==> src/rtl/pattern_seq_pkg.sv <==
// Shared definitions for the pattern vector sequencer: opcodes, FSM states and vector-word layout.
// Vector word, MSB first: {opcode, repeat, wft, wfc}, with wfc starting at bit 0.
package pattern_seq_pkg;

  localparam int unsigned OpcodeW   = 2;
  localparam int unsigned RepeatW   = 16;
  localparam int unsigned MinPeriod = 2;

  typedef enum logic [OpcodeW-1:0] {
    OpNormal    = 2'd0,
    OpLoopStart = 2'd1,
    OpLoopEnd   = 2'd2,
    OpHalt      = 2'd3
  } opcode_e;

  typedef enum logic [1:0] {
    StIdle,
    StPrime,
    StRun,
    StDone
  } seq_state_e;

  function automatic int unsigned wfc_lsb();
    return 0;
  endfunction

  function automatic int unsigned wft_lsb(input int unsigned wfc_w);
    return wfc_w;
  endfunction

  function automatic int unsigned rep_lsb(input int unsigned wft_w, input int unsigned wfc_w);
    return wfc_w + wft_w;
  endfunction

  function automatic int unsigned op_lsb(input int unsigned wft_w, input int unsigned wfc_w);
    return wfc_w + wft_w + RepeatW;
  endfunction

endpackage

==> src/rtl/pattern_cycle_timer.sv <==
// Tester-cycle timer: counts clocks inside a tester cycle, flags each boundary and
// registers tester_sync for boundaries at which a vector is actually applied.
module pattern_cycle_timer (
  input  logic       clock,
  input  logic       reset,
  input  logic       run,
  input  logic [7:0] period,
  input  logic       fire,
  output logic       tick,
  output logic       tester_sync
);

  logic [7:0] cnt_q, cnt_d;
  logic       sync_q;

  // tick means the next clock edge opens a new tester cycle.
  assign tick = run && (cnt_q == 8'd0);

  always_comb begin
    cnt_d = 8'd0;
    if (run && (cnt_q != period - 8'd1)) begin
      cnt_d = cnt_q + 8'd1;
    end
  end

  always_ff @(posedge clock or negedge reset) begin
    if (!reset) begin
      cnt_q  <= 8'd0;
      sync_q <= 1'b0;
    end else begin
      cnt_q  <= cnt_d;
      sync_q <= tick && fire;
    end
  end

  assign tester_sync = sync_q;

endmodule

==> src/rtl/pattern_vector_sequencer.sv <==
// Pattern vector sequencer: fetches vector words one ahead and applies them per tester cycle.
// Define VTW_LOOP_EN to enable single-level LOOP_START/LOOP_END handling.
module pattern_vector_sequencer
  import pattern_seq_pkg::*;
#(
  parameter int unsigned NUM_PINS    = 23,
  parameter int unsigned WFC_PER_PIN = 8,
  parameter int unsigned WFT_W       = 4,
  parameter int unsigned ADDR_W      = 16,
  parameter int unsigned INT_W       = 32
) (
  input  logic                                             clock,
  input  logic                                             reset,
  input  logic                                             start,
  input  logic                                             abort,
  input  logic [ADDR_W-1:0]                                start_addr,
  input  logic [7:0]                                       period,
  output logic                                             mem_rd,
  output logic [ADDR_W-1:0]                                mem_addr,
  input  logic [OpcodeW+RepeatW+WFT_W+NUM_PINS*WFC_PER_PIN-1:0] mem_rdata,
  output logic                                             tester_sync,
  output logic [WFT_W-1:0]                                 wft,
  output logic [NUM_PINS*WFC_PER_PIN-1:0]                  wfc,
  output logic [INT_W-1:0]                                 vector_number,
  output logic [INT_W-1:0]                                 cycle_number,
  output logic                                             busy,
  output logic                                             done
);

  localparam int unsigned WfcW  = NUM_PINS * WFC_PER_PIN;
  localparam int unsigned WordW = OpcodeW + RepeatW + WFT_W + WfcW;
  localparam int unsigned WfcLsb = wfc_lsb();
  localparam int unsigned WftLsb = wft_lsb(WfcW);
  localparam int unsigned RepLsb = rep_lsb(WFT_W, WfcW);
  localparam int unsigned OpLsb  = op_lsb(WFT_W, WfcW);

  seq_state_e         state_q, state_d;
  logic [7:0]         period_q, period_d;
  logic               mem_rd_q, mem_rd_d;
  logic [ADDR_W-1:0]  mem_addr_q, mem_addr_d;
  logic               rvalid_q, rvalid_d;
  logic [WordW-1:0]   pf_q, pf_d;
  logic [WFT_W-1:0]   wft_q, wft_d;
  logic [WfcW-1:0]    wfc_q, wfc_d;
  logic [INT_W-1:0]   vn_q, vn_d;
  logic [INT_W-1:0]   cn_q, cn_d;
  logic [RepeatW-1:0] cur_rep_q, cur_rep_d;
  logic               first_q, first_d;
  logic               done_q, done_d;

`ifdef VTW_LOOP_EN
  logic [ADDR_W-1:0]  loop_addr_q, loop_addr_d;
  logic [RepeatW-1:0] loop_cnt_q, loop_cnt_d;
`endif

  logic               tick;
  logic               apply;
  logic               fetch;
  logic [ADDR_W-1:0]  fetch_addr;
  logic [ADDR_W-1:0]  next_addr;
  logic [WordW-1:0]   nw;
  opcode_e            nw_op;
  logic [RepeatW-1:0] nw_rep;
  logic [WFT_W-1:0]   nw_wft;
  logic [WfcW-1:0]    nw_wfc;

  // With P=2 the next word arrives on the boundary clock itself, so bypass the prefetch reg.
  assign nw        = rvalid_q ? mem_rdata : pf_q;
  assign nw_op     = opcode_e'(nw[OpLsb +: OpcodeW]);
  assign nw_rep    = nw[RepLsb +: RepeatW];
  assign nw_wft    = nw[WftLsb +: WFT_W];
  assign nw_wfc    = nw[WfcLsb +: WfcW];
  assign next_addr = mem_addr_q + ADDR_W'(1);

  pattern_cycle_timer u_timer (
    .clock       (clock),
    .reset       (reset),
    .run         (state_q == StRun),
    .period      (period_q),
    .fire        (apply),
    .tick        (tick),
    .tester_sync (tester_sync)
  );

  always_comb begin
    state_d    = state_q;
    period_d   = period_q;
    mem_rd_d   = 1'b0;
    mem_addr_d = mem_addr_q;
    rvalid_d   = mem_rd_q;
    pf_d       = pf_q;
    wft_d      = wft_q;
    wfc_d      = wfc_q;
    vn_d       = vn_q;
    cn_d       = cn_q;
    cur_rep_d  = cur_rep_q;
    first_d    = first_q;
    done_d     = 1'b0;
    apply      = 1'b0;
    fetch      = 1'b0;
    fetch_addr = next_addr;
`ifdef VTW_LOOP_EN
    loop_addr_d = loop_addr_q;
    loop_cnt_d  = loop_cnt_q;
`endif

    if (rvalid_q) begin
      pf_d = mem_rdata;
    end

    if (abort) begin
      state_d  = StIdle;
      rvalid_d = 1'b0;
    end else begin
      unique case (state_q)
        StIdle: begin
          if (start) begin
            state_d    = StPrime;
            period_d   = (period < 8'(MinPeriod)) ? 8'(MinPeriod) : period;
            fetch      = 1'b1;
            fetch_addr = start_addr;
            first_d    = 1'b1;
            cur_rep_d  = '0;
          end
        end
        StPrime: begin
          if (rvalid_q) begin
            state_d = StRun;
          end
        end
        StRun: begin
          if (tick) begin
            if (cur_rep_q != '0) begin
              apply     = 1'b1;
              cn_d      = cn_q + INT_W'(1);
              cur_rep_d = cur_rep_q - RepeatW'(1);
              fetch     = (cur_rep_q == RepeatW'(1));
            end else if (nw_op == OpHalt) begin
              state_d = StDone;
              done_d  = 1'b1;
            end else begin
              apply     = 1'b1;
              wft_d     = nw_wft;
              wfc_d     = nw_wfc;
              first_d   = 1'b0;
              vn_d      = first_q ? '0 : vn_q + INT_W'(1);
              cn_d      = first_q ? '0 : cn_q + INT_W'(1);
              cur_rep_d = nw_rep;
              fetch     = (nw_rep == '0);
`ifdef VTW_LOOP_EN
              // Loop markers are applied once; their repeat field is the loop count.
              if (nw_op == OpLoopStart) begin
                loop_addr_d = next_addr;
                loop_cnt_d  = nw_rep;
                cur_rep_d   = '0;
                fetch       = 1'b1;
              end else if (nw_op == OpLoopEnd) begin
                cur_rep_d = '0;
                fetch     = 1'b1;
                if (loop_cnt_q != '0) begin
                  loop_cnt_d = loop_cnt_q - RepeatW'(1);
                  fetch_addr = loop_addr_q;
                end
              end
`endif
            end
          end
        end
        StDone: begin
          state_d = StIdle;
        end
        default: begin
          state_d = StIdle;
        end
      endcase
    end

    if (fetch) begin
      mem_rd_d   = 1'b1;
      mem_addr_d = fetch_addr;
    end
  end

  always_ff @(posedge clock or negedge reset) begin
    if (!reset) begin
      state_q    <= StIdle;
      period_q   <= 8'(MinPeriod);
      mem_rd_q   <= 1'b0;
      mem_addr_q <= '0;
      rvalid_q   <= 1'b0;
      pf_q       <= '0;
      wft_q      <= '0;
      wfc_q      <= '0;
      vn_q       <= '0;
      cn_q       <= '0;
      cur_rep_q  <= '0;
      first_q    <= 1'b0;
      done_q     <= 1'b0;
    end else begin
      state_q    <= state_d;
      period_q   <= period_d;
      mem_rd_q   <= mem_rd_d;
      mem_addr_q <= mem_addr_d;
      rvalid_q   <= rvalid_d;
      pf_q       <= pf_d;
      wft_q      <= wft_d;
      wfc_q      <= wfc_d;
      vn_q       <= vn_d;
      cn_q       <= cn_d;
      cur_rep_q  <= cur_rep_d;
      first_q    <= first_d;
      done_q     <= done_d;
    end
  end

`ifdef VTW_LOOP_EN
  always_ff @(posedge clock or negedge reset) begin
    if (!reset) begin
      loop_addr_q <= '0;
      loop_cnt_q  <= '0;
    end else begin
      loop_addr_q <= loop_addr_d;
      loop_cnt_q  <= loop_cnt_d;
    end
  end
`endif

  assign mem_rd        = mem_rd_q;
  assign mem_addr      = mem_addr_q;
  assign wft           = wft_q;
  assign wfc           = wfc_q;
  assign vector_number = vn_q;
  assign cycle_number  = cn_q;
  assign busy          = (state_q != StIdle);
  assign done          = done_q;

endmodule

==> config.mk <==
export PLATFORM = ihp-sg13g2
export DESIGN_NAME = pattern_vector_sequencer
export DESIGN_NICKNAME = d
export VERILOG_FILES = /design/src/rtl/pattern_seq_pkg.sv /design/src/rtl/pattern_cycle_timer.sv /design/src/rtl/pattern_vector_sequencer.sv
export SDC_FILE = /design/constraint.sdc
export NUM_CORES = 1
export LEC_CHECK = 0
export BUFFER_PORTS_ARGS = -buffer_cell sg13g2_buf_2
export CORE_MARGIN = 20
export CORE_UTILIZATION = 55
export DETAILED_ROUTE_END_ITERATION = 16
export HOLD_SLACK_MARGIN = 0.06
export PLACE_DENSITY = 0.81
export SLEW_MARGIN = 0
export SYNTH_ARGS = -nofsm -noshare
export SYNTH_HDL_FRONTEND = slang
export SYNTH_SLANG_ARGS = --single-unit
==> constraint.sdc <==
create_clock -name clock -period 1.6 [get_ports clock]
set_input_delay 0.16 -clock clock [delete_from_list [all_inputs] [get_ports clock]]
set_output_delay 0.16 -clock clock [all_outputs]
set_load 0.005 [all_outputs]
==> flow_summary_export.csv, run 1 <==
group,metric,value,unit
status,outcome,"finished, violations left",
status,violations,"fanout limit",
grt,grt_usage,0.145,
pwr,p_per_area,894,mW/mm2
pwr,power_frac_clock,0.271,
pwr,seqPwrFrac,0.545,
synthesis,ys_types,36,
worst_hold_path,min_path_type,"input port to flop",
clock_network,clockBufferDepth,3,
timing,fin_crit_sh,0.978,
detailed_routing,vias,18787,
synthesis,synth_mux_area_frac,0.184,
placement,globalplace.congestion,0.612,
finish,nets,2901,
timing,maxSlewHeadroom,0.874,
synthesis,synthCells,1716,
timing,timing.fmax,0.639,GHz
pwr,p_leak,1740,nW
synthesis,netlist_area,0.0405,mm2
synthesis,ys_warn_count,1,
placement,dp.cells,2333,
clock_network,insertion_delay,0.41,ns
finish,instances_no_fill,2682,
clock_network,clock-sinks,513,
finish,final_common_cell,"buf_2",
placement,dp_hpwl,68700,um
worst_setup_path,r2r_cells,10,
finish,antenna_cells,0,
synthesis,yosys.area_share.simple,0.0955,
timing,min_period,1.56,ns
synthesis,syn-num-nets,1950,
grt,grt_pass1_wl,161000,um
grt,grt_max_degree,17,
floorplanning,die_area,0.0969,mm2
timing,setup_violations,0,
clock_network,cts_buffers,82,
floorplanning,core,0.0727,mm2
synthesis,synth_xor_area_frac,0.0161,
synthesis,synth_comb_area_leader,"multiplexers",
pwr,p_int,0.0379,W
synthesis,synth-compound-area-share,0.0316,
grt,grt_pass1_vias,18518,
clock_network,clk_pin_slew_worst_paths,0.02,ns
finish,area_growth_syn_to_layout,34.4,%
synthesis,ys_ff_latch,513,
worst_hold_path,whs_path_depth,4,
detailed_routing,drtPass1Iterations,5,
worst_setup_path,critical_path.max_fanout,8,
synthesis,ys_seq_area_frac,0.621,
finish,multi_input_area,0.0133,mm2
timing,rsz0062_at_grt,"true",
clock_network,root_buffer,"buf_8",
placement,postPlaceCellArea,0.0458,mm2
floorplanning,taps,0,
finish,layout_common_cells,"buf_2, dfrbpq_1, mux2_1",
pwr,ir_worst_vdd,12.7,mV
pwr,switching_share,0.222,
synthesis,avgSynthCellArea,23.6,um2
finish,fillers,2417,
detailed_routing,routed_wl,115000,um
finish,drive_gt1_frac,0.274,
floorplanning,rows,71,
detailed_routing,drc,0,
detailed_routing,detail_route.wl_per_cell,42.8,um
run,cap_violations,0,
synthesis,synth-main-ff-cell,"dfrbpq_1",
worst_setup_path,cp.arrival,1.85,ns
worst_setup_path,crit_required,1.89,ns
placement,portBuffers,505,
pwr,switching_power,0.0108,W
floorplanning,num_io_pins,506,
floorplanning,dieWidth,311,um
timing,hold_viol,0,
timing,worst_pin_slew,0.315,ns
floorplanning,floorplan.initialDensity,0.557,
pwr,pwr-share-comb,0.184,
grt,antenna_found_initial,0,
floorplanning,die_h,311,um
grt,overflow,0,
timing,drv_slew,0,
worst_setup_path,cp-start-kind,"flop",
clock_network,cts_tree,"done",
detailed_routing,drtAntennaViolNets,0,
detailed_routing,drt_iter0_drc,1568,
detailed_routing,vias_per_cell,7.00,
worst_setup_path,critPathKind,"flop to flop",
worst_setup_path,end_kind,"flop",
timing,drv_fanout,1,
timing,skew,0.0106,ns
finish,seqCellArea,0.0251,mm2
finish,stdcell_area,0.0544,mm2
clock_network,htree_levels,4,
==> worst max-delay path, stage by stage (launching register included) <==
cell and delay (ns):
dfrbpq_2 0.18, nor4_2 0.20, nand4_1 0.16, buf_2 0.13
buf_1 0.09, a221oi_1 0.12, a22oi_1 0.10, buf_4 0.11
buf_4 0.10, or4_1 0.21, nand4_1 0.04
==> cell type report <==
cell class	count	share of cell area
clock buffers	98	0.0813
flip-flops and latches	513	0.462
inverters	33	0.00333
clock inverters	1	0.000100
multi-input cells	995	0.245
repair buffers	1042	0.208
==> power by group through the flow <==
stage | logic (W) | clock network (W) | registers [W]
after global placement | 0.00736 | 0 | 0.0260
final | 0.00894 | 0.0132 | 0.0265
after floorplan | 0.00444 | 0 | 0.0255
after global routing | 0.00948 | 0.0136 | 0.0267
after CTS | 0.00822 | 0.0129 | 0.0261
after detailed placement | 0.00766 | 0 | 0.0261
==> routing by layer <==
layer | vias up | GRT usage | wire length (um)
Metal4 | 23 | 0.0121 | 7990
Metal1 | 8337 | - | -
Metal5 | - | 0 | 202
Metal2 | 9463 | 0.385 | 61200
Metal3 | 964 | 0.205 | 45500
==> stage by stage <==
stage | hold slack, ns | power [W] | utilization | worst slack [ns] | setup TNS (ns)
2_1_floorplan | 0.257 | 0.0299 | - | 0.167 | 0
6_report | 0.132 | 0.0486 | 0.749 | 0.0355 | 0
3_3_place_gp | 0.283 | 0.0334 | 0.630 | -0.0135 | -0.0837
5_1_grt | 0.115 | 0.0498 | 0.749 | -0.00990 | -0.0443
3_5_place_dp | 0.289 | 0.0338 | 0.630 | -0.187 | -2.57
4_1_cts | 0.105 | 0.0472 | 0.745 | 0.00115 | 0
==> cell families after synthesis <==
logic type,count (synthesis)
AOI/OAI and AO/OA,130
buffers and inverters,208
xor gates and xnor gates,45
and+or+nand+nor,409
DFF,513
muxes,411
==> repair_timing <==
item | 4_1_cts | 5_1_grt
gates resized for setup | 17 | 44
setup buffers | 8 | 12
endpoints found under the setup margin | 55 | 154
hold buffers | 231 | 0
cloned | 0 | 0
pin swaps | 7 | 18
hold endpoints to repair | 410 | 0
==> sequential cells by signal, summed over array words and instances (netlist names) <==
signal               flops
u_timer.tester_sync      1
mem_addr                16
wft                      4
first_q                  1
pf_q                   206
u_timer.cnt_q            8
state_q                  2
cycle_number            32
done                     1
cur_rep_q               16
period_q                 8
rvalid_q                 1
wfc                    184
vector_number           32
mem_rd                   1
==> path summary, 6_finish.rpt <==
kind                                           to              start  slack (ns)
worst max-delay path                  mem_addr[7]   u_timer.cnt_q[7]        0.04
worst min-delay path                      first_q              start        0.13
worst max register to register        mem_addr[7]   u_timer.cnt_q[7]        0.04
worst min register to register  vector_number[31]  vector_number[31]        0.29
max in group asynchronous                 wfc[66]              reset        0.78
min in group asynchronous                pf_q[49]              reset        0.22
==> synthesized netlist by cell type, types with 17 or more instances <==
library cell / instances / area share
o21ai_1: 64 / 0.014
nor2_1: 63 / 0.011
xnor2_1: 20 / 0.0072
nand2_1: 71 / 0.013
a21oi_1: 38 / 0.0085
inv_1: 32 / 0.0043
buf_1: 88 / 0.016
buf_8: 19 / 0.011
nor3_1: 44 / 0.0099
dfrbpq_1: 513 / 0.62
buf_4: 32 / 0.011
xor2_1: 25 / 0.0090
nand4_1: 43 / 0.012
nor2b_1: 17 / 0.0038
nand3_1: 68 / 0.015
mux2_1: 411 / 0.18
buf_2: 35 / 0.0078
nor4_1: 22 / 0.0059
(Power assumes the default switching activity.)
==> inputs of run 2 (changes only) <==
--- a/config.mk
+++ b/config.mk
@@ -11,6 +11,7 @@
 export DETAILED_ROUTE_END_ITERATION = 16
 export HOLD_SLACK_MARGIN = 0.06
 export PLACE_DENSITY = 0.81
+export REMOVE_ABC_BUFFERS = 1
 export SLEW_MARGIN = 0
 export SYNTH_ARGS = -nofsm -noshare
 export SYNTH_HDL_FRONTEND = slang
==> flow_summary_export.csv, run 2 (synthesis results as in run 1) <==
group,metric,value,unit
clock_network,clock-sinks,513,
pwr,p_leak,1740,nW
clock_network,insertion_delay,0.42,ns
grt,antenna_found_initial,0,
detailed_routing,drc,0,
finish,drive_gt1_frac,0.276,
pwr,p_per_area,885,mW/mm2
finish,fillers,2341,
status,outcome,"finished, violations left",
grt,grt_usage,0.144,
finish,nets,2914,
finish,final_common_cell,"buf_2",
grt,grt_max_degree,17,
finish,stdcell_area,0.0549,mm2
pwr,ir_worst_vdd,12.6,mV
floorplanning,rows,71,
detailed_routing,routed_wl,116000,um
grt,grt_pass1_vias,18449,
worst_setup_path,end_kind,"flop",
placement,portBuffers,505,
timing,drv_slew,0,
placement,globalplace.congestion,0.617,
clock_network,cts_tree,"done",
finish,layout_common_cells,"buf_2, dfrbpq_1, mux2_1",
timing,timing.fmax,0.613,GHz
worst_hold_path,min_path_type,"input port to flop",
worst_setup_path,r2r_cells,9,
floorplanning,floorplan.initialDensity,0.557,
timing,setup_tns,-0.0536,ns
status,violations,"fanout limit, setup timing",
timing,fin_crit_sh,1.02,
finish,area_growth_syn_to_layout,35.6,%
detailed_routing,metal3WireLength,47500,um
worst_setup_path,cp-start-kind,"flop",
detailed_routing,drtPass1Iterations,5,
detailed_routing,vias_per_cell,6.91,
worst_setup_path,crit_cells,9,
detailed_routing,detail_route.wl_per_cell,43.1,um
worst_setup_path,crit_buf_inv,4,
detailed_routing,drt_iter0_drc,1403,
timing,setup_slack,-0.0306,ns
run,cap_violations,0,
grt,grt_pass1_wl,159000,um
floorplanning,die_area,0.0969,mm2
clock_network,cts_buffers,82,
worst_setup_path,crit_slowest_cell,"nand4_1",
floorplanning,taps,0,
timing,skew,0.0145,ns
worst_setup_path,crit_chain,"nand4_1 > buf_1 > inv_1 > nand4_1 > buf_2 > buf_1 > o21ai_1 > a21oi_2 > a21o_1",
placement,postPlaceCellArea,0.0458,mm2
timing,maxSlewHeadroom,0.871,
detailed_routing,vias,18631,
timing,rsz0062_at_grt,"true",
placement,place_ws,-0.0144,ns
floorplanning,num_io_pins,506,
finish,multi_input_area,0.0134,mm2
floorplanning,core,0.0727,mm2
detailed_routing,drt-metal2-wl,61000,um
placement,dp_hpwl,69600,um
timing,min_period,1.63,ns
timing,hold_viol,0,
clock_network,root_buffer,"buf_8",
clock_network,htree_levels,4,
detailed_routing,drtAntennaViolNets,0,
floorplanning,dieWidth,311,um
finish,regMostFlops,"pf_q",
floorplanning,die_h,311,um
finish,seqCellArea,0.0251,mm2
detailed_routing,metal4WireLength,7370,um
timing,drv_fanout,1,
worst_setup_path,critical_path.max_fanout,8,
worst_setup_path,cp.arrival,1.92,ns
timing,setup_violations,3,
finish,antenna_cells,0,
clock_network,clockBufferDepth,3,
grt,overflow,0,
finish,fin_util,0.755,
worst_hold_path,whs_path_depth,3,
worst_setup_path,critPathKind,"flop to flop",
worst_setup_path,cpLargestDelayFamily,"buffers and inverters",
worst_setup_path,slowest_delay,0.26,ns
timing,worst_pin_slew,0.323,ns
clock_network,clk_pin_slew_worst_paths,0.03,ns
finish,largest_register_ffs,206,
timing,holdWs,0.0820,ns
worst_setup_path,crit_required,1.89,ns
-- run 2: repair_timing --
item | 4_1_cts | 5_1_grt
gates resized for setup | 3 | 97
hold buffers | 229 | 0
pin swaps | 0 | 25
endpoints found under the hold margin | 416 | 0
setup buffers | 0 | 29
setup endpoints to repair | 5 | 202
-- run 2: where the power goes --
group,total (W),switching [W],internal (W)
Sequential,0.0265,0.00217,0.0243
Clock,0.0132,0.00433,0.00884
Combinational,0.00891,0.00422,0.00469
-- run 2: final cells by class --
| cell class | instances | share of cell area |
|---|---|---|
| Clock buffer | 98 | 0.0806 |
| Sequential cell | 513 | 0.458 |
| Timing Repair Buffer | 1055 | 0.214 |
| Multi-Input combinational cell | 995 | 0.244 |
| Clock inverter | 1 | 0.0000992 |
| Inverter | 33 | 0.00331 |
-- run 2: path summary, 6_finish.rpt --
path,startpoint,to,slack [ns]
max,vector_number[14],vector_number[22],-0.03
min,mem_rdata[198],pf_q[198],0.08
max reg2reg,vector_number[14],vector_number[22],-0.03
min reg2reg,mem_rd,rvalid_q,0.30
max in group asynchronous,reset,pf_q[198],0.51
min in group asynchronous,reset,pf_q[53],0.09
-- run 2: tightest hold or removal path, stage by stage --
cell and delay, ns:
buf_2 0.08, buf_1 0.07, mux2_1 0.13
-- run 2: layer usage --
metal   vias up  share of wire  track usage
Metal1     8368              -            -
Metal2     9388           0.53        0.370
Metal3      863           0.41        0.211
Metal4       12          0.063       0.0104
Metal5        -         0.0016     0.000421
-- run 2: per-stage QoR --
stage / total power (W) / instances
CTS: 0.0471 / 2668
floorplan: 0.0302 / 1541
detailed placement: 0.0338 / 2340
global placement: 0.0334 / 2338
global route: 0.0498 / 2695
finish: 0.0486 / 2695
==> inputs of run 3 (changes only) <==
--- a/config.mk
+++ b/config.mk
@@ -15,4 +15,5 @@
 export SLEW_MARGIN = 0
 export SYNTH_ARGS = -nofsm -noshare
 export SYNTH_HDL_FRONTEND = slang
+export SYNTH_HIERARCHICAL = 1
 export SYNTH_SLANG_ARGS = --single-unit
==> flow_summary_export.csv, run 3 <==
group,metric,value,unit
status,outcome,"finished, violations left",
status,violations,"fanout limit, setup timing",
grt,antenna_found_initial,0,
clock_network,clock-sinks,513,
grt,overflow,0,
worst_hold_path,min_path_type,"input port to async pin",
detailed_routing,drtPass1Iterations,5,
timing,drv_slew,0,
synthesis,ys_ff_latch,513,
pwr,p_leak,1670,nW
clock_network,root_buffer,"buf_8",
clock_network,htree_levels,4,
pwr,ir_worst_vdd,9.31,mV
floorplanning,die_h,312,um
synthesis,synth-compound-area-share,0.0399,
synthesis,synthCells,1733,
timing,setup_slack,-0.281,ns
worst_setup_path,critical_path.max_fanout,8,
synthesis,avgSynthCellArea,23.4,um2
clock_network,clk_pin_slew_worst_paths,0.03,ns
finish,seqCellArea,0.0251,mm2
clock_network,cts_tree,"done",
synthesis,ys_types,38,
worst_setup_path,cp.arrival,2.14,ns
detailed_routing,drc,0,
floorplanning,core,0.0728,mm2
detailed_routing,vias_per_cell,7.09,
timing,setup_violations,284,
worst_setup_path,critPathKind,"flop to flop",
grt,grt_pass1_wl,163000,um
placement,dp_hpwl,68400,um
timing,maxSlewHeadroom,0.874,
timing,skew,0.0112,ns
detailed_routing,detail_route.wl_per_cell,43.8,um
clock_network,insertion_delay,0.42,ns
finish,final_common_cell,"buf_2",
synthesis,netlist_area,0.0406,mm2
floorplanning,rows,71,
worst_setup_path,crit_required,1.86,ns
finish,nets,3011,
synthesis,ys_warn_count,4,
timing,timing.fmax,0.532,GHz
placement,globalplace.congestion,0.613,
finish,area_growth_syn_to_layout,41.5,%
timing,hold_viol,0,
placement,place_ws,-0.219,ns
finish,fin_util,0.789,
synthesis,ys_top_cells_by_area,"dfrbpq_1, mux2_1, o21ai_1, buf_1, nand2_1",
timing,drv_fanout,1,
detailed_routing,metal3WireLength,48700,um
grt,grt_pass1_vias,18801,
clock_network,cts_buffers,82,
timing,min_period,1.88,ns
worst_setup_path,crit_chain,"nand2b_2 > inv_2 > nand4_1 > nor4_2 > nor2b_2 > nand2_2 > buf_1 > buf_2 > nor4_2 > a22oi_1 > buf_2 > o21ai_1 > nand3_1",
synthesis,synth.most_common_cell,"dfrbpq_1",
timing,fin_crit_sh,1.18,
pwr,p_per_area,645,mW/mm2
detailed_routing,routed_wl,122000,um
synthesis,synth_xor_area_frac,0.0104,
finish,largest_register_ffs,206,
timing,rsz0062_at_grt,"true",
placement,portBuffers,505,
detailed_routing,drtAntennaViolNets,0,
pwr,p_total,0.0370,W
synthesis,yosys.area.top_type_share,0.620,
floorplanning,die_area,0.0971,mm2
synthesis,synth_comb_area_leader,"multiplexers",
finish,layout_common_cells,"buf_2, dfrbpq_1, mux2_1",
floorplanning,dieWidth,312,um
finish,drive_gt1_frac,0.293,
worst_setup_path,end_kind,"flop",
synthesis,synthTopCellsByCount,"dfrbpq_1, mux2_1, o21ai_1",
detailed_routing,vias,19789,
worst_setup_path,cpLargestDelayFamily,"simple AND/OR/NAND/NOR gates",
clock_network,clockBufferDepth,3,
finish,fillers,2118,
synthesis,synth_mux_area_frac,0.182,
worst_setup_path,crit_slowest_cell,"dfrbpq_1",
floorplanning,taps,0,
synthesis,ys_seq_area_frac,0.620,
timing,worst_pin_slew,0.316,ns
worst_setup_path,slowest_delay,0.18,ns
grt,grt_usage,0.147,
finish,antenna_cells,0,
synthesis,yosys.area_share.simple,0.100,
finish,regMostFlops,"pf_q",
grt,grt_max_degree,17,
synthesis,synth-main-ff-cell,"dfrbpq_1",
run,cap_violations,0,
floorplanning,floorplan.initialDensity,0.557,
synthesis,yosysTopAreaCell,"dfrbpq_1",
finish,multi_input_area,0.0137,mm2
floorplanning,num_io_pins,506,
detailed_routing,drt-metal2-wl,63600,um
detailed_routing,drt_iter0_drc,1850,
detailed_routing,metal4WireLength,9930,um
worst_setup_path,cp-start-kind,"flop",
worst_setup_path,crit_buf_inv,4,
-- run 3: cell count changes in the layout (fill, tap and decap cells not counted), sizes merged, moves of 5 or more --
cell,before,now
or4,15,27
nand3,68,56
nand2,72,80
xor2,25,15
a21o,16,11
xnor2,20,14
and2,13,43
o21ai,64,102
buf,924,989
nand4,43,32
nor3,45,40
and3,13,7
a21oi,38,51
-- run 3: metrics by stage --
stage | std cells | area [um2] | hold slack [ns] | setup TNS, ns
after floorplan | 1571 | 38800 | 0.213 | -2334.16
after global placement | 2390 | 46500 | 0.287 | -21.46
after detailed placement | 2391 | 46500 | 0.293 | -23.61
after CTS | 2747 | 55700 | 0.151 | -2.11
after global routing | 2792 | 57400 | 0.172 | -64.68
final | 2792 | 57400 | 0.194 | -36.81
-- run 3: cell type report --
| cell class | count | area share |
|---|---|---|
| flip-flops and latches | 513 | 0.438 |
| repair buffers | 1122 | 0.242 |
| multi-input cells | 1024 | 0.239 |
| clock buffers | 98 | 0.0771 |
| inverters | 34 | 0.00348 |
| clock inverters | 1 | 0.0000948 |
-- run 3: cells by family after synthesis --
group,Yosys count
compound gates,171
xor+xnor,29
buf+inv,196
flops,513
mux,407
simple gates,417
-- run 3: path summary, 6_finish.rpt --
check                            from           to  slack [ns]  depth (start not counted)
max reg2reg                state_q[0]  mem_addr[8]       -0.28                         13
max in group asynchronous       reset      wfc[29]        0.77                          4
min reg2reg                    mem_rd     rvalid_q        0.30                          1
max                        state_q[0]  mem_addr[8]       -0.28                         13
min                             reset      wfc[27]        0.19                          2
min in group clock              abort  mem_addr[3]        0.22                          5
-- run 3: what timing repair did --
| item | 4_1_cts | 5_1_grt |
|---|---|---|
| pin swaps | 43 | 74 |
| setup endpoints to repair | 263 | 290 |
| setup buffers | 29 | 90 |
| endpoints found under the hold margin | 414 | 0 |
| gates resized for setup | 83 | 137 |
| hold buffers | 231 | 0 |
-- run 3: layer usage --
metal | track usage | part of all wire | up-vias
Metal1 | - | - | 8596
Metal2 | 0.386 | 0.52 | 9909
Metal3 | 0.211 | 0.40 | 1264
Metal4 | 0.00861 | 0.081 | 20
Metal5 | 0.000771 | 0.0014 | -
-- run 3: power breakdown --
group          switching, W  internal, W  total, W
Clock               0.00436      0.00884    0.0132
Sequential         0.000650       0.0197    0.0203
Combinational       0.00174      0.00174   0.00348
